This run uses the IHP SG13G2 PDK with a modified .lib file. The gates' delay, capacitance and power values were changed, so the results differ from those of the original IHP SG13G2. The other PDK files (.lef, .gds, wire RC) are unchanged.

[src/rtl/dht11_poll_ctrl.sv]
// dht11_poll_ctrl: sequences a DHT11 reader. One read per sample period,
// each attempt bounded by a timeout, failed attempts retried after a gap,
// fault raised after MAX_RETRY consecutive failures. Valid readings are
// latched, strobed and compared against temperature limits.
//
// Ports:
//   clk, rst_n     : clock, async active-low reset
//   run            : level, 1 = poll continuously
//   sensor_en      : reader enable (high exactly while reading)
//   sensor_ready   : reader data_ready pulse
//   sensor_hum/temp: reader data
//   humidity/temperature : last valid reading
//   valid          : 1-cycle strobe on update
//   alarm_hi/lo    : last temperature above TEMP_HI / below TEMP_LO
//   fault          : MAX_RETRY consecutive failed attempts
//   err_count      : total failed attempts, saturating
module dht11_poll_ctrl #(
  parameter int unsigned SAMPLE_PERIOD = 20_000_000,
  parameter int unsigned READ_TIMEOUT  = 300_000,
  parameter int unsigned RETRY_GAP     = 10_000_000,
  parameter int unsigned MAX_RETRY     = 3,
  parameter int unsigned TEMP_HI       = 8,
  parameter int unsigned TEMP_LO       = 2
) (
  input  logic       clk,
  input  logic       rst_n,
  input  logic       run,
  output logic       sensor_en,
  input  logic       sensor_ready,
  input  logic [7:0] sensor_hum,
  input  logic [7:0] sensor_temp,
  output logic [7:0] humidity,
  output logic [7:0] temperature,
  output logic       valid,
  output logic       alarm_hi,
  output logic       alarm_lo,
  output logic       fault,
  output logic [7:0] err_count
);

  localparam int unsigned TMR_W = 32;
  localparam int unsigned RTY_W = 4;

  typedef enum logic [1:0] {
    ST_IDLE,
    ST_READ,
    ST_GAP,
    ST_WAIT
  } state_t;

  state_t             state_q, state_d;
  logic [TMR_W-1:0]   timer_q, timer_d;
  logic [RTY_W-1:0]   retry_q, retry_d, retry_inc;
  logic               sensor_en_d;
  logic [7:0]         humidity_d, temperature_d, err_count_d;
  logic               valid_d, alarm_hi_d, alarm_lo_d, fault_d;

  // Next-state, timer, counters and registered output values.
  always_comb begin
    state_d       = state_q;
    timer_d       = timer_q + TMR_W'(1);
    retry_d       = retry_q;
    retry_inc     = retry_q + RTY_W'(1);
    humidity_d    = humidity;
    temperature_d = temperature;
    valid_d       = 1'b0;
    alarm_hi_d    = alarm_hi;
    alarm_lo_d    = alarm_lo;
    fault_d       = fault;
    err_count_d   = err_count;

    case (state_q)
      ST_IDLE: begin
        if (run) state_d = ST_READ;
      end
      ST_READ: begin
        // A ready pulse wins over a coincident timeout or run drop.
        if (sensor_ready) begin
          humidity_d    = sensor_hum;
          temperature_d = sensor_temp;
          valid_d       = 1'b1;
          alarm_hi_d    = (sensor_temp > 8'(TEMP_HI));
          alarm_lo_d    = (sensor_temp < 8'(TEMP_LO));
          retry_d       = '0;
          fault_d       = 1'b0;
          state_d       = ST_WAIT;
        end else if (run && (timer_q == TMR_W'(READ_TIMEOUT - 1))) begin
          if (err_count != 8'hFF) err_count_d = err_count + 8'd1;
          if (retry_inc == RTY_W'(MAX_RETRY)) begin
            fault_d = 1'b1;
            retry_d = '0;
            state_d = ST_WAIT;
          end else begin
            retry_d = retry_inc;
            state_d = ST_GAP;
          end
        end
      end
      ST_GAP: begin
        if (timer_q == TMR_W'(RETRY_GAP - 1)) state_d = ST_READ;
      end
      ST_WAIT: begin
        if (timer_q == TMR_W'(SAMPLE_PERIOD - 1)) state_d = ST_READ;
      end
      default: state_d = ST_IDLE;
    endcase

    if (!run) state_d = ST_IDLE;
    if ((state_d != state_q) || (state_q == ST_IDLE)) timer_d = '0;

    sensor_en_d = (state_d == ST_READ);
  end

  // State and output registers.
  always_ff @(posedge clk or negedge rst_n) begin
    if (!rst_n) begin
      state_q     <= ST_IDLE;
      timer_q     <= '0;
      retry_q     <= '0;
      sensor_en   <= 1'b0;
      humidity    <= '0;
      temperature <= '0;
      valid       <= 1'b0;
      alarm_hi    <= 1'b0;
      alarm_lo    <= 1'b0;
      fault       <= 1'b0;
      err_count   <= '0;
    end else begin
      state_q     <= state_d;
      timer_q     <= timer_d;
      retry_q     <= retry_d;
      sensor_en   <= sensor_en_d;
      humidity    <= humidity_d;
      temperature <= temperature_d;
      valid       <= valid_d;
      alarm_hi    <= alarm_hi_d;
      alarm_lo    <= alarm_lo_d;
      fault       <= fault_d;
      err_count   <= err_count_d;
    end
  end

endmodule

[config.mk]
export PLATFORM = ihp-sg13g2
export DESIGN_NAME = dht11_poll_ctrl
export DESIGN_NICKNAME = d
export VERILOG_FILES = /design/src/rtl/dht11_poll_ctrl.sv
export SDC_FILE = /design/constraint.sdc
export NUM_CORES = 1
export LEC_CHECK = 0
export ABC_AREA = 1
export BUFFER_PORTS_ARGS = -buffer_cell sg13g2_buf_2
export CAP_MARGIN = 0
export CORE_UTILIZATION = 35
export DETAILED_ROUTE_END_ITERATION = 6
export LIB_FILES = /design/modified/sg13g2_stdcell_typ_1p20V_25C.lib
export SLEW_MARGIN = 10
export SYNTH_ARGS = -nofsm -noshare
export SYNTH_HDL_FRONTEND = slang
export SYNTH_SLANG_ARGS = --single-unit
[constraint.sdc]
create_clock -name clk -period 9.5 [get_ports clk]
set_input_delay 1.9 -clock clk [delete_from_list [all_inputs] [get_ports clk]]
set_output_delay 1.9 -clock clk [all_outputs]
set_load 0.02 [all_outputs]
[ihp-sg13g2_excerpts/config.mk]
# Excerpt of ihp-sg13g2/config.mk
# A value set with ?= is a default, which the design's own settings replace.
export DONT_USE_CELLS += \
sg13g2_lgcp_1 \
sg13g2_sighold \
sg13g2_slgcp_1 \
sg13g2_dfrbp_2
export CORE_MARGIN ?= 17.5
export PLACE_DENSITY ?= 0.65
export MIN_ROUTING_LAYER    ?= Metal2
export MAX_ROUTING_LAYER    ?= Metal5
[ihp-sg13g2_excerpts/tech.lef]
# Excerpt of ihp-sg13g2/lef/sg13g2_tech.lef
LAYER Metal1
  TYPE ROUTING ;
  DIRECTION HORIZONTAL ;
  PITCH 0.42 ;
  WIDTH 0.16 ;
END Metal1
LAYER Metal2
  TYPE ROUTING ;
  DIRECTION VERTICAL ;
  PITCH 0.48 ;
  WIDTH 0.20 ;
END Metal2
LAYER Metal3
  TYPE ROUTING ;
  DIRECTION HORIZONTAL ;
  PITCH 0.42 ;
  WIDTH 0.20 ;
END Metal3
LAYER Metal4
  TYPE ROUTING ;
  DIRECTION VERTICAL ;
  PITCH 0.48 ;
  WIDTH 0.20 ;
END Metal4
LAYER Metal5
  TYPE ROUTING ;
  DIRECTION HORIZONTAL ;
  PITCH 0.42 ;
  WIDTH 0.20 ;
END Metal5
# Excerpt of ihp-sg13g2/lef/sg13g2_stdcell.lef
SITE CoreSite
  CLASS CORE ;
  SIZE 0.48 BY 3.78 ;
END CoreSite
[ihp-sg13g2_excerpts/setRC.tcl]
# Excerpt of ihp-sg13g2/setRC.tcl
# kohm/um and pF/um, for estimates until the routed wires are extracted.
set_layer_rc -layer Metal2 -resistance 2.53519E-03 -capacitance 1.69121E-04
set_layer_rc -layer Metal3 -resistance 1.54329E-03 -capacitance 1.82832E-04
set_layer_rc -layer Metal4 -resistance 6.31424E-04 -capacitance 1.66454E-04
set_layer_rc -layer Metal5 -resistance 6.84051E-04 -capacitance 8.57431E-05
set_wire_rc -signal -resistance 2.07259E-03 -capacitance 1.73072E-04
set_wire_rc -clock -resistance 2.48603E-03 -capacitance 1.44812E-04
[ihp-sg13g2_excerpts/modified/cells.lib]
/* modified .lib (not the original values) */
/* An excerpt, not the whole library; the values are the modified ones that the flow read. It holds,
   for a selection of cell families, the type with the most instances after synthesis of the first
   run. Some cells of the worst setup path after synthesis of the first run are included. Delay
   tables are given for some arcs of that path, cut to the rows and columns near its slews and
   loads. Of an arc's conditions, only those that set its delay on the path are kept. The other
   tables are samples, cut to their first index points. Everything else is left out. */
/* /design/modified/sg13g2_stdcell_typ_1p20V_25C.lib (modified) */
library (sg13g2_stdcell_typ_1p20V_25C) {
  delay_model : table_lookup;
  capacitive_load_unit (1,pf);
  leakage_power_unit : "1pW";
  time_unit : "1ns";
  voltage_unit : "1V";
  input_threshold_pct_fall : 50;
  input_threshold_pct_rise : 50;
  nom_voltage : 1.2;
  output_threshold_pct_fall : 50;
  output_threshold_pct_rise : 50;
  slew_lower_threshold_pct_fall : 20;
  slew_lower_threshold_pct_rise : 20;
  slew_upper_threshold_pct_fall : 80;
  slew_upper_threshold_pct_rise : 80;
  power_lut_template (POWER_7x7ds1) {
    variable_1 : input_transition_time;
    variable_2 : total_output_net_capacitance;
  }
  lu_table_template (TIMING_DELAY_7x7ds1) {
    variable_1 : input_net_transition;
    variable_2 : total_output_net_capacitance;
  }
  power_lut_template (passive_POWER_7x1ds1) {
    variable_1 : input_transition_time;
  }
  cell (sg13g2_a21oi_1) {
    area : 9.072;
    cell_leakage_power : 252.994;
    pin (Y) {
      direction : "output";
      function : "!((A1*A2)+B1)";
      timing () {
        related_pin : "A1";
        timing_sense : negative_unate;
        timing_type : combinational;
        cell_rise (TIMING_DELAY_7x7ds1) {
          index_1 ("0.0186, 0.0966, 0.174");
          index_2 ("0.001, 0.0234");
          values ( \
            "0.0933513, 0.355619", \
            "0.144569, 0.420212", \
            "0.172606, 0.474519" \
          );
        }
      }
    }
    pin (A1) {
      direction : "input";
      capacitance : 0.0029235;
    }
    pin (A2) {
      direction : "input";
      capacitance : 0.00295801;
    }
    pin (B1) {
      direction : "input";
      capacitance : 0.00279194;
    }
  }
  cell (sg13g2_and2_1) {
    area : 9.072;
    cell_leakage_power : 298.614;
    pin (X) {
      direction : "output";
      function : "(A*B)";
      timing () {
        related_pin : "A";
        timing_sense : positive_unate;
        timing_type : combinational;
        cell_fall (TIMING_DELAY_7x7ds1) {
          index_1 ("0.0186, 0.0966");
          index_2 ("0.001, 0.0234");
          values ( \
            "0.112761, 0.224596", \
            "0.179875, 0.294498" \
          );
        }
      }
    }
    pin (A) {
      direction : "input";
      capacitance : 0.00266969;
    }
    pin (B) {
      direction : "input";
      capacitance : 0.00266293;
    }
  }
  cell (sg13g2_buf_1) {
    area : 7.2576;
    cell_leakage_power : 221.737;
    pin (X) {
      direction : "output";
      function : "A";
      timing () {
        related_pin : "A";
        timing_sense : positive_unate;
        timing_type : combinational;
        cell_fall (TIMING_DELAY_7x7ds1) {
          index_1 ("0.0966, 0.174, 0.3294");
          index_2 ("0.0234, 0.039, 0.0648");
          values ( \
            "0.223154, 0.278023, 0.368204", \
            "0.256638, 0.31168, 0.402101", \
            "0.305505, 0.360397, 0.450918" \
          );
        }
      }
    }
    pin (A) {
      direction : "input";
      capacitance : 0.00212759;
    }
  }
  cell (sg13g2_dfrbpq_1) {
    area : 48.9888;
    cell_leakage_power : 801.51;
    pin (Q) {
      direction : "output";
      function : "IQ";
      timing () {
        related_pin : "CLK";
        timing_sense : non_unate;
        timing_type : rising_edge;
        cell_rise (TIMING_DELAY_7x7ds1) {
          index_1 ("0.0186, 0.0966, 0.174");
          index_2 ("0.001, 0.0234");
          values ( \
            "0.292303, 0.41431", \
            "0.362561, 0.485643", \
            "0.410562, 0.533417" \
          );
        }
      }
    }
    pin (CLK) {
      direction : "input";
      capacitance : 0.00373907;
      internal_power () {
        rise_power (passive_POWER_7x1ds1) {
          index_1 ("0.0186, 0.0966, 0.174");
          values ( \
            "0.0125934, 0.012153, 0.0121831" \
          );
        }
      }
    }
    pin (D) {
      direction : "input";
      capacitance : 0.00191649;
    }
    pin (RESET_B) {
      direction : "input";
      capacitance : 0.00686699;
    }
    ff (IQ,IQN) {
      clear : "RESET_B'";
      clocked_on : "CLK";
      next_state : "D";
    }
  }
  cell (sg13g2_inv_1) {
    area : 5.4432;
    cell_leakage_power : 78.754;
    pin (Y) {
      direction : "output";
      function : "!(A)";
      timing () {
        related_pin : "A";
        timing_sense : negative_unate;
        timing_type : combinational;
        cell_fall (TIMING_DELAY_7x7ds1) {
          index_1 ("0.174, 0.3294");
          index_2 ("0.001, 0.0234, 0.039, 0.0648");
          values ( \
            "0.0630085, 0.189869, 0.245215, 0.324822", \
            "0.0799601, 0.25355, 0.324948, 0.421563" \
          );
        }
      }
      internal_power () {
        related_pin : "A";
        rise_power (POWER_7x7ds1) {
          index_1 ("0.0186, 0.0966");
          index_2 ("0.001, 0.0234");
          values ( \
            "0.00118433, 0.00152297", \
            "0.00118398, 0.00133446" \
          );
        }
      }
    }
    pin (A) {
      direction : "input";
      capacitance : 0.00389973;
    }
  }
  cell (sg13g2_mux2_1) {
    area : 18.144;
    cell_leakage_power : 389.216;
    pin (X) {
      direction : "output";
      function : "(!S*A0)+(S*A1)";
      timing () {
        related_pin : "A0";
        timing_sense : positive_unate;
        timing_type : combinational;
        cell_rise (TIMING_DELAY_7x7ds1) {
          index_1 ("0.0186, 0.0966");
          index_2 ("0.001, 0.0234");
          values ( \
            "0.131419, 0.248891", \
            "0.190493, 0.30852" \
          );
        }
      }
    }
    pin (A0) {
      direction : "input";
      capacitance : 0.00278055;
    }
    pin (A1) {
      direction : "input";
      capacitance : 0.00288461;
    }
    pin (S) {
      direction : "input";
      capacitance : 0.00505031;
    }
  }
  cell (sg13g2_nand2_1) {
    area : 7.2576;
    cell_leakage_power : 129.993;
    pin (Y) {
      direction : "output";
      function : "!(A*B)";
    }
    pin (A) {
      direction : "input";
      capacitance : 0.00277049;
    }
    pin (B) {
      direction : "input";
      capacitance : 0.002859;
    }
  }
  cell (sg13g2_nand2b_1) {
    area : 9.072;
    pin (Y) {
      direction : "output";
      function : "!(!A_N*B)";
      timing () {
        related_pin : "B";
        timing_sense : negative_unate;
        timing_type : combinational;
        cell_rise (TIMING_DELAY_7x7ds1) {
          index_1 ("0.0186, 0.0966");
          index_2 ("0.001, 0.0234, 0.039");
          values ( \
            "0.0510056, 0.17645, 0.261126", \
            "0.102061, 0.260965, 0.347745" \
          );
        }
      }
    }
    pin (A_N) {
      direction : "input";
      capacitance : 0.00215249;
    }
    pin (B) {
      direction : "input";
      capacitance : 0.00290436;
    }
  }
  cell (sg13g2_nor2_1) {
    area : 7.2576;
    cell_leakage_power : 208.967;
    pin (Y) {
      direction : "output";
      function : "!(A+B)";
      timing () {
        related_pin : "A";
        timing_sense : negative_unate;
        timing_type : combinational;
        cell_rise (TIMING_DELAY_7x7ds1) {
          index_1 ("0.0186, 0.0966, 0.174");
          index_2 ("0.001, 0.0234");
          values ( \
            "0.0817984, 0.337188", \
            "0.127941, 0.397878", \
            "0.153013, 0.450832" \
          );
        }
      }
      internal_power () {
        related_pin : "B";
        rise_power (POWER_7x7ds1) {
          index_1 ("0.0186, 0.0966");
          index_2 ("0.001, 0.0234");
          values ( \
            "0.00152439, 0.00180951", \
            "0.00146746, 0.00163666" \
          );
        }
      }
    }
    pin (A) {
      direction : "input";
      capacitance : 0.00307109;
    }
    pin (B) {
      direction : "input";
      capacitance : 0.00294825;
    }
  }
  cell (sg13g2_o21ai_1) {
    area : 9.072;
    cell_leakage_power : 252.014;
    pin (Y) {
      direction : "output";
      function : "!((A1+A2)*B1)";
      timing () {
        related_pin : "B1";
        timing_sense : negative_unate;
        timing_type : combinational;
        when : "(!A1 * A2)";
        cell_fall (TIMING_DELAY_7x7ds1) {
          index_1 ("0.0186, 0.0966");
          index_2 ("0.001, 0.0234");
          values ( \
            "0.0567905, 0.233283", \
            "0.0954528, 0.306723" \
          );
        }
      }
    }
    pin (A1) {
      direction : "input";
      capacitance : 0.00370871;
    }
    pin (A2) {
      direction : "input";
      capacitance : 0.00367466;
    }
    pin (B1) {
      direction : "input";
      capacitance : 0.00353059;
    }
  }
  cell (sg13g2_or3_1) {
    area : 12.7008;
    pin (X) {
      direction : "output";
      function : "(A+B+C)";
      timing () {
        related_pin : "C";
        timing_sense : positive_unate;
        timing_type : combinational;
        cell_fall (TIMING_DELAY_7x7ds1) {
          index_1 ("0.0186, 0.0966");
          index_2 ("0.001, 0.0234, 0.039");
          values ( \
            "0.179098, 0.297902, 0.358971", \
            "0.224675, 0.344515, 0.405102" \
          );
        }
      }
    }
    pin (A) {
      direction : "input";
      capacitance : 0.00272394;
    }
    pin (B) {
      direction : "input";
      capacitance : 0.00265401;
    }
    pin (C) {
      direction : "input";
      capacitance : 0.00252323;
    }
  }
  cell (sg13g2_or4_1) {
    area : 14.5152;
    cell_leakage_power : 176.235;
    pin (X) {
      direction : "output";
      function : "(A+B+C+D)";
    }
    pin (A) {
      direction : "input";
      capacitance : 0.00271724;
    }
    pin (B) {
      direction : "input";
      capacitance : 0.00262201;
    }
    pin (C) {
      direction : "input";
      capacitance : 0.00258761;
    }
    pin (D) {
      direction : "input";
      capacitance : 0.0025014;
    }
  }
  cell (sg13g2_xnor2_1) {
    area : 14.5152;
    cell_leakage_power : 243.459;
    pin (Y) {
      direction : "output";
      function : "!(A^B)";
      timing () {
        related_pin : "A";
        timing_sense : non_unate;
        timing_type : combinational;
        cell_rise (TIMING_DELAY_7x7ds1) {
          index_1 ("0.0186, 0.0966, 0.174");
          index_2 ("0.001, 0.0234, 0.039");
          values ( \
            "0.08377, 0.287079, 0.425574", \
            "0.126184, 0.336618, 0.475674", \
            "0.152533, 0.379405, 0.519662" \
          );
        }
      }
    }
    pin (A) {
      direction : "input";
      capacitance : 0.0053407;
    }
    pin (B) {
      direction : "input";
      capacitance : 0.00483389;
    }
  }
}
(results with the modified .lib)
## Cells and area after synthesis of the first run, for the excerpt's cell types

Instances and area:

| cell | count | area (µm²) |
|---|---|---|
| dfrbpq_1 | 67 | 3282.2 |
| nor2_1 | 67 | 486.3 |
| inv_1 | 56 | 304.8 |
| nand2_1 | 30 | 217.7 |
| o21ai_1 | 16 | 145.2 |
| mux2_1 | 10 | 181.4 |
| a21oi_1 | 8 | 72.6 |
| xnor2_1 | 7 | 101.6 |
| buf_1 | 5 | 36.3 |
| and2_1 | 3 | 27.2 |
| or4_1 | 1 | 14.5 |
| or3_1 | 1 | 12.7 |
| nand2b_1 | 1 | 9.1 |
| other types (10) | 76 | 767.5 |
| total | 348 | 5659.1 |

## Cell delays on the worst setup path before layout of the first run

OpenSTA, ideal clock, no wires.

- Path kind: input to register
- Input arrival: 1.9000 ns

Arc by arc:

| cell | arc | edges | input transition (ns) | output load (pF) | cell delay (ns) |
|---|---|---|---|---|---|
| nand2_1 | B->Y | fall->rise | 0.0000 | 0.0022 | 0.0456 |
| buf_1 | A->X | rise->rise | 0.0766 | 0.0374 | 0.2821 |
| inv_1 | A->Y | rise->fall | 0.2516 | 0.0131 | 0.1527 |
| nor2_1 | A->Y | fall->rise | 0.1113 | 0.0100 | 0.2433 |
| inv_1 | A->Y | rise->fall | 0.2090 | 0.0116 | 0.1317 |
| or3_1 | C->X | fall->fall | 0.0953 | 0.0055 | 0.2482 |
| and2_1 | A->X | fall->fall | 0.0691 | 0.0076 | 0.1896 |
| nand2b_1 | B->Y | fall->rise | 0.0705 | 0.0036 | 0.1023 |
| o21ai_1 | B1->Y | rise->fall | 0.0774 | 0.0029 | 0.1029 |
| nor2_1 | B->Y | fall->rise | 0.0941 | 0.0162 | 0.3035 |
| inv_1 | A->Y | rise->fall | 0.3045 | 0.0272 | 0.2602 |
| buf_1 | A->X | fall->fall | 0.1874 | 0.0285 | 0.2790 |
| nor3_1 | C->Y | fall->rise | 0.1522 | 0.0019 | 0.1958 |

- Arrival time: 4.4370 ns
- Required time: 9.1940 ns
- Slack: 4.7570 ns

(results with the modified .lib)
==> results.md, run 1 <==
- Run status: complete, but fails checks
- Failing checks: max-fanout violations
- Final worst setup slack: 4.00 ns
- Max stage delay cell, worst path: nand4_1
- Pwr Total: 0.706 mW
- Net Switching: 0.132 mW
- Routed WL: 9.50 mm
- WP data required: 9.78 ns
- Seq pwr share: 66.1%
- RSZ-0062 raised after global routing: no
- Post-Layout Cell Count: 437
- Pins over their fanout limit: 1
- DRT Pass-1 Iters: 4
- DRT iter0 DRCs: 74
- Syn Inst Count: 348
- Hold-fix buffers, CTS: 0
- Clock share of power: 26.6%
- Average wire per standard cell: 21.7 µm
- Post-CTS Resized: 0
- Die footprint: 26,300 µm²
- Yosys reg bits: 67
- Internal cell power: 0.572 mW
- Total Routing Usage GR: 5.18%
- Synthesized area: 5660 µm²
- Placed instance area: 6170 µm²
- Worst skew pair latency: 0.55 ns
- Final hold slack: 0.585 ns
- Vias per std cell: 5.73
- Final period utilization: 57.9%
- Fin. max-slew vios: 0
- Peak VDD IR: 1600 µV
- Die W: 162 µm
- CTS tree: done
- Crit path top cell by count: nand4_1
- Max Cap Viol: 0
- Filler Cell Count: 980
- Worst-path fanout max: 4
- Final Cell Area: 6640 µm²
- Core area: 15,800 µm²
- Detailed placer's ending HPWL: 7.44 mm
- Final ANT Viol Nets: 0
- Clk buf depth: 2
- Post-route DRC: 0
- Final Util: 42.0%
- Synth warnings: 1
- # IOs: 49
- CTS H-tree depth: 4
- DP Cell Count: 407
- Fmax: 182 MHz
- Total CTS buffers: 17
- CP max stage delay: 0.66 ns
- Vias in the first global route: 2,611
- Post-synthesis cell type count: 23
- Port Buffers: 48
- Fraction of layout cells with a size suffix above 1: 16.7%
- Die Height: 162 µm
- Clock root buffer master: buf_4
- Syn Area/Cell: 16.3 µm²
- Sw Ratio: 18.7%
- Final hold violation count: 0
- Critical path type: register to register
- Reg clk slew, reported paths: 0.06 ns
- Vias: 2,505
- Number of tapcells: 0
- Post-Syn Nets: 368
- First-pass GRT wire length: 15.6 mm
- Endpoints failing setup: 0
- Comb pwr share: 7.3%
- Final min period: 5.50 ns
- Fin Setup TNS: 0 ns
- P per Cell Area: 106 nW/µm²
- Area delta synth->final: 17.3%
- Leak pwr: 1280 nW
- Final estimated routing congestion in global placement: 0.472
- Critical path capture point type: register
- Pre-CTS WS: 3.76 ns
- Initial core utilization: 35.8%
- # nets final: 446
- Hold Crit Class: register to register
- Pin count of the biggest net entering global routing: 17
- Max transition margin: 76.3%
- Arr. time, crit path: 5.78 ns
- Ant. Diodes: 0
- Global route overflow: 0
- Setup Fix Bufs, Post-CTS: 0
- Startpoint Class: register
- Worst-margin pin slew: 0.595 ns
- Clock sinks: 67
- Initial antenna violation count: 0
- Sequential element share of the synthesized area: 58.0%
- Final setup skew: 0.00507 ns
- Crit-path cells: nand2_2 > nor3_2 > nand4_1 > nor3_2 > nand4_1 > nor2b_2 > nand4_1 > nor2b_2 > nand4_1 > nor2b_2 > nand4_1 > xnor2_1 > nor2b_1
- Core Rows: 33
- Most frequent cells in the layout: inv_1, nor2_1, dfrbpq_1, buf_2, nor3_1
- Commonest non-fill, non-tap cell in the layout: inv_1
[flip-flops by register name, summed over array words and instances (netlist names)]
name / flops
sensor_en: 1
retry_q: 4
alarm_hi: 1
humidity: 8
valid: 1
fault: 1
state_q: 2
temperature: 8
err_count: 8
alarm_lo: 1
timer_q: 32
[path summary, 6_finish.rpt]
check,startpoint,endpoint,slack (ns),cells after the start
min,err_count[2],err_count[2],0.58,1
max,timer_q[0],timer_q[31],4.00,13
min in group asynchronous,rst_n,timer_q[0],1.79,1
max in group asynchronous,rst_n,temperature[3],6.18,4
min reg2reg,err_count[2],err_count[2],0.58,1
max reg2reg,timer_q[0],timer_q[31],4.00,13
[critical path: cells and delay by family (launching register included)]
family	cells	cell delay (ns)
DFF	1	0.41
and+or+nand+nor	12	4.58
xor gates and xnor gates	1	0.26
[cell usage after synthesis]
cell,n,area (µm²)
xor2_1,1,14.5
or3_1,1,12.7
nor3_1,32,290
mux2_1,10,181
and2_1,3,27.2
nand4_1,13,142
nor2b_2,4,50.8
nand2_1,30,218
a21oi_1,8,72.6
o21ai_1,16,145
dfrbpq_1,67,3280
nor2_1,67,486
nor4_1,7,76.2
nor3_2,2,32.7
buf_1,5,36.3
nand2b_1,1,9.07
inv_1,56,305
and3_1,1,12.7
xnor2_1,7,102
nand3_1,10,90.7
nor2b_1,4,36.3
nand2_2,2,21.8
or4_1,1,14.5
[area by class of cell]
cell class / instances / area, µm² / share of cell area (%)
timing repair buffer: 64 / 552 / 8.31
clock buffer: 17 / 392 / 5.90
clock inverter: 13 / 70.8 / 1.07
multi-input combinational: 220 / 2040 / 30.7
inverter: 56 / 305 / 4.59
sequential: 67 / 3280 / 49.5
[power groups by stage]
stage,sequential (mW),combinational [mW],clock (mW)
after floorplan,0.483,0.0201,0
after global placement,0.474,0.0511,0
after detailed placement,0.475,0.0520,0
after CTS,0.467,0.0524,0.191
after global routing,0.468,0.0572,0.205
final,0.467,0.0515,0.187
[layer usage]
metal   up-vias  track usage [%]  wire length (µm)
Metal1     1352                -                 -
Metal2     1128             12.0              4760
Metal3       25             9.03              4630
Metal4        0                0               108
Metal5        -                0                 0
[cells by family (layout without fill, tap and decap cells)]
kind of cell,Yosys count,in the layout,share of synthesized area (%)
muxes,10,10,3.21
DFF,67,67,58.0
AOI/OAI and AO/OA,24,24,3.85
and+or+nand+nor,178,178,26.9
xor gates and xnor gates,8,8,2.05
buffers and inverters,61,150,6.03
(Power assumes the default switching activity.)
==> inputs of run 2 (changes only) <==
==> constraint.sdc (replaced) <==
create_clock -name clk -period 5.05 [get_ports clk]
set_input_delay 1.01 -clock clk [delete_from_list [all_inputs] [get_ports clk]]
set_output_delay 1.01 -clock clk [all_outputs]
set_load 0.02 [all_outputs]
(results with the modified .lib)
==> results.md, run 2 (synthesized netlist as in run 1, its figures left out) <==
- P per Cell Area: 197 nW/µm²
- Startpoint Class: register
- Endpoints failing setup: 0
- Clk buf depth: 2
- Total Routing Usage GR: 5.26%
- Ant. Diodes: 0
- CTS tree: done
- Final Util: 42.7%
- Vias in the first global route: 2,617
- Routed WL: 9.75 mm
- Total CTS buffers: 17
- Hold-fix buffers, CTS: 0
- Critical path type: register to register
- Clock sinks: 67
- Max transition margin: 81.5%
- Core area: 15,800 µm²
- Final period utilization: 90.8%
- Worst-path fanout max: 5
- Final setup skew: 0.00407 ns
- Fin. max-slew vios: 0
- Port Buffers: 48
- Most flop-heavy register: timer_q
- Final ANT Viol Nets: 0
- Pin count of the biggest net entering global routing: 17
- Final hold slack: 0.578 ns
- Max Cap Viol: 0
- Core Rows: 33
- Arr. time, crit path: 4.89 ns
- First-pass GRT wire length: 15.8 mm
- Worst skew pair latency: 0.56 ns
- Die W: 162 µm
- Peak VDD IR: 3840 µV
- Fin Setup TNS: 0 ns
- Final estimated routing congestion in global placement: 0.474
- Largest register FFs: 32
- Placed instance area: 6230 µm²
- Final min period: 4.59 ns
- Clock root buffer master: buf_4
- Metal3 routed WL: 4.68 mm
- CTS H-tree depth: 4
- Fraction of layout cells with a size suffix above 1: 16.7%
- Metal4 wire len: 104 µm
- Worst-margin pin slew: 0.464 ns
- Vias: 2,581
- Detailed placer's ending HPWL: 7.57 mm
- Final hold violation count: 0
- WP data required: 5.35 ns
- Run status: complete, but fails checks
- Average wire per standard cell: 21.7 µm
- Most frequent cells in the layout: inv_1, nor2_1, dfrbpq_1, buf_2, nor3_1
- Metal2 wire length: 4.96 mm
- DRT Pass-1 Iters: 4
- Global route overflow: 0
- # nets final: 458
- DRT iter0 DRCs: 127
- Area delta synth->final: 19.1%
- # IOs: 49
- Final Cell Area: 6740 µm²
- Post-route DRC: 0
- Pins over their fanout limit: 1
- Leak pwr: 1270 nW
- Die Height: 162 µm
- Initial core utilization: 35.8%
- Pwr Total: 1.33 mW
- Fmax: 218 MHz
- Hold Crit Class: register to register
- Reg clk slew, reported paths: 0.06 ns
- Post-CTS Resized: 0
- Initial antenna violation count: 0
- Critical path capture point type: register
- Number of tapcells: 0
- Vias per std cell: 5.75
- Failing checks: max-fanout violations
- Reg-to-reg slack, setup: 0.46 ns
- Commonest non-fill, non-tap cell in the layout: inv_1
- Die footprint: 26,300 µm²
==> run 2: changes by cell type in the layout (fill, tap and decap cells not counted), sizes merged <==
cell / delta
buf: +12
==> run 2: final cells by class <==
cell class / instances / area (µm²)
repair buffers: 76 / 657
inverters: 56 / 305
fillers: 974 / 9060
clock inverters: 13 / 70.8
multi-input cells: 220 / 2040
flip-flops and latches: 67 / 3280
clock buffers: 17 / 392
==> run 2: worst paths after layout <==
| kind | endpoint | depth (start not counted) | start |
|---|---|---|---|
| max | timer_q[31] | 16 | timer_q[8] |
| min | err_count[2] | 1 | err_count[2] |
| max reg2reg | timer_q[31] | 16 | timer_q[8] |
| min reg2reg | err_count[2] | 1 | err_count[2] |
| max in group asynchronous | timer_q[18] | 4 | rst_n |
| min in group asynchronous | timer_q[2] | 1 | rst_n |
==> run 2: worst max-delay path, cell delays in order, from the launching register on <==
cell and delay, ns:
dfrbpq_1 0.44, nand2_1 0.16, nor2_1 0.27, nand4_1 0.27, buf_1 0.21, nor3_2 0.26
nand4_1 0.30, buf_1 0.22, nor2b_2 0.19, nand4_1 0.39, nor2b_2 0.22, nand4_1 0.28
buf_1 0.21, nor2b_2 0.19, nand4_1 0.34, xnor2_1 0.25, nor2b_1 0.13
==> run 2: where the power goes <==
part	switching, mW	internal [mW]	total (mW)
logic	0.0647	0.0345	0.0993
registers	0.0138	0.864	0.878
clock network	0.173	0.180	0.354
total	0.252	1.08	1.33
==> run 2: metal layers <==
metal | track usage, % | part of all wire, %
Metal4 | 0 | 1.1
Metal2 | 12.6 | 51
Metal3 | 8.85 | 48
Metal5 | 0 | 0
==> run 2: through the flow <==
| step | cells | setup WS, ns |
|---|---|---|
| 2_1_floorplan | 348 | 0.601 |
| 3_3_place_gp | 412 | 0.353 |
| 3_5_place_dp | 412 | 0.173 |
| 4_1_cts | 442 | 0.141 |
| 5_1_grt | 449 | -0.0304 |
| 6_report | 449 | 0.462 |
==> run 2: timing repair <==
item | 4_1_cts | 5_1_grt
setup buffers | 0 | 7
endpoints found under the hold margin | 0 | 0
setup endpoints to repair | 0 | 5
==> inputs of run 3 (changes only) <==
--- a/config.mk
+++ b/config.mk
@@ -5,12 +5,14 @@
 export SDC_FILE = /design/constraint.sdc
 export NUM_CORES = 1
 export LEC_CHECK = 0
-export ABC_AREA = 1
+export ABC_AREA = 0
 export BUFFER_PORTS_ARGS = -buffer_cell sg13g2_buf_2
 export CAP_MARGIN = 0
 export CORE_UTILIZATION = 35
 export DETAILED_ROUTE_END_ITERATION = 6
+export GPL_TIMING_DRIVEN = 0
 export LIB_FILES = /design/modified/sg13g2_stdcell_typ_1p20V_25C.lib
+export REMOVE_ABC_BUFFERS = 1
 export SLEW_MARGIN = 10
 export SYNTH_ARGS = -nofsm -noshare
 export SYNTH_HDL_FRONTEND = slang
(results with the modified .lib)
==> results.md, run 3 <==
- Final worst setup slack: 1.04 ns
- Final hold violation count: 0
- Comb pwr share: 6.2%
- Largest register FFs: 32
- Clk buf depth: 2
- Yosys reg bits: 67
- Number of tapcells: 0
- Internal cell power: 1.06 mW
- Post-synthesis cell type count: 29
- Sw Ratio: 17.7%
- Initial antenna violation count: 0
- Average wire per standard cell: 23.6 µm
- Vias per std cell: 6.02
- Final min period: 4.01 ns
- Die W: 163 µm
- First-pass GRT wire length: 15.0 mm
- Seq pwr share: 66.5%
- Final period utilization: 79.4%
- Pre-CTS WS: 1.04 ns
- Clock sinks: 67
- Synthesized area: 5730 µm²
- Vias: 2,349
- WP data required: 5.32 ns
- Clock share of power: 27.3%
- Most flop-heavy register: timer_q
- # nets final: 399
- Pin count of the biggest net entering global routing: 17
- CTS H-tree depth: 4
- Worst-path fanout max: 8
- Leak pwr: 1280 nW
- Syn Area/Cell: 19.1 µm²
- Die footprint: 26,500 µm²
- Final setup skew: 0.00484 ns
- Worst-margin pin slew: 0.815 ns
- Fraction of layout cells with a size suffix above 1: 17.7%
- Run status: complete, but fails checks
- Startpoint Class: register
- # IOs: 49
- Detailed placer's ending HPWL: 7.02 mm
- Arr. time, crit path: 4.28 ns
- Critical path capture point type: register
- Sequential element share of the synthesized area: 57.3%
- Largest area contributor in the netlist: dfrbpq_1
- DRT iter0 DRCs: 97
- Pins over their fanout limit: 1
- Fin. max-slew vios: 0
- Port Buffers: 48
- Most used DFF post-synth: dfrbpq_1
- Commonest cells post-synth: dfrbpq_1, nor2_1, xor2_1
- Final hold slack: 0.560 ns
- Final ANT Viol Nets: 0
- Most frequent cells in the layout: dfrbpq_1, buf_2, nor2_1, inv_1, xor2_1
- Fmax: 249 MHz
- Total CTS buffers: 17
- Total Routing Usage GR: 4.95%
- Hold-fix buffers, CTS: 0
- DRT Pass-1 Iters: 4
- Count leader, synth: dfrbpq_1
- Vias in the first global route: 2,418
- Hold Crit Class: register to register
- Synth warnings: 1
- Commonest non-fill, non-tap cell in the layout: dfrbpq_1
- Core Rows: 33
- Core area: 15,900 µm²
- Syn Inst Count: 300
- Ant. Diodes: 0
- Post-CTS Resized: 0
- Initial core utilization: 36.1%
- Setup Fix Bufs, Post-CTS: 0
- Synth area leaders: dfrbpq_1, nor2_1, xor2_1, mux2_1, xnor2_1
- Final Util: 42.3%
- Max Cap Viol: 0
- Post-route DRC: 0
- CTS tree: done
- Critical path type: register to register
- Reg clk slew, reported paths: 0.06 ns
- Peak VDD IR: 1600 µV
- Post-synth top area share: 57.3%
- RSZ-0062 raised after global routing: no
- Net Switching: 0.228 mW
- Failing checks: max-fanout violations
- Worst skew pair latency: 0.54 ns
- Endpoints failing setup: 0
- Die Height: 163 µm
- Area delta synth->final: 17.2%
- Final estimated routing congestion in global placement: 0.448
- P per Cell Area: 192 nW/µm²
- Max transition margin: 67.5%
- Routed WL: 9.21 mm
- Clock root buffer master: buf_4
- Global route overflow: 0
[run 3: cell types whose count changed after synthesis, sizes merged, moves of 4 or more]
| cell | change |
|---|---|
| inv | -43 |
| nor3 | -22 |
| xor2 | +22 |
| nor2 | -20 |
| nand2 | -14 |
| o21ai | -11 |
| mux2 | +7 |
| and4 | +6 |
| xnor2 | +6 |
| or4 | +4 |
[run 3: power groups by stage]
stage	clock, mW	combinational, mW	sequential (mW)
detailed placement	0	0.0814	0.872
finish	0.351	0.0795	0.857
global route	0.384	0.0867	0.858
global placement	0	0.0782	0.874
floorplan	0	0.0258	0.887
CTS	0.360	0.0820	0.856
[run 3: cells by family after synthesis]
| logic type | synth area share, % |
|---|---|
| AOI/OAI and AO/OA | 3.14 |
| xor gates and xnor gates | 9.13 |
| buffers and inverters | 2.28 |
| DFF | 57.3 |
| muxes | 5.39 |
| and+or+nand+nor | 22.8 |
[run 3: through the flow]
step	area, µm²	cells	power, mW	TNS (ns)
2_1_floorplan	5670	292	0.913	0
3_3_place_gp	6100	340	0.952	-8.83
3_5_place_dp	6250	360	0.953	0
4_1_cts	6710	390	1.30	0
5_1_grt	6710	390	1.33	0
6_report	6710	390	1.29	0
[run 3: area by class of cell]
class	instances	area [µm²]
Clock buffer	17	392
Clock inverter	13	70.8
Fill cell	962	9160
Inverter	13	70.8
Multi-Input combinational cell	212	2310
Sequential cell	67	3280
Timing Repair Buffer	68	581
[run 3: worst max-delay path, cell delays in order, from the launching register on]
cell and delay, ns:
dfrbpq_1 0.45, and4_2 0.53, nand3_1 0.62, nor3_1 0.43
a21oi_1 0.29, a22oi_1 0.22, buf_1 0.32, buf_1 0.34
buf_1 0.36, nor2_1 0.19
[run 3: final timing paths]
path                            slack [ns]              to  depth (start not counted)         start
worst min-delay path                  0.56    err_count[5]                          1  err_count[5]
worst max-delay path                  1.04     timer_q[26]                          9    timer_q[0]
worst min register to register        0.56    err_count[5]                          1  err_count[5]
worst max register to register        1.04     timer_q[26]                          9    timer_q[0]
min in group asynchronous             1.15      timer_q[6]                          2         rst_n
max in group asynchronous             2.74  temperature[4]                          4         rst_n
[run 3: layer usage]
layer | track usage, % | vias to the layer above | routed length (µm)
Metal1 | - | 1260 | -
Metal2 | 12.1 | 1045 | 4950
Metal3 | 8.15 | 44 | 4100
Metal4 | 0 | 0 | 151
Metal5 | 0 | - | 0
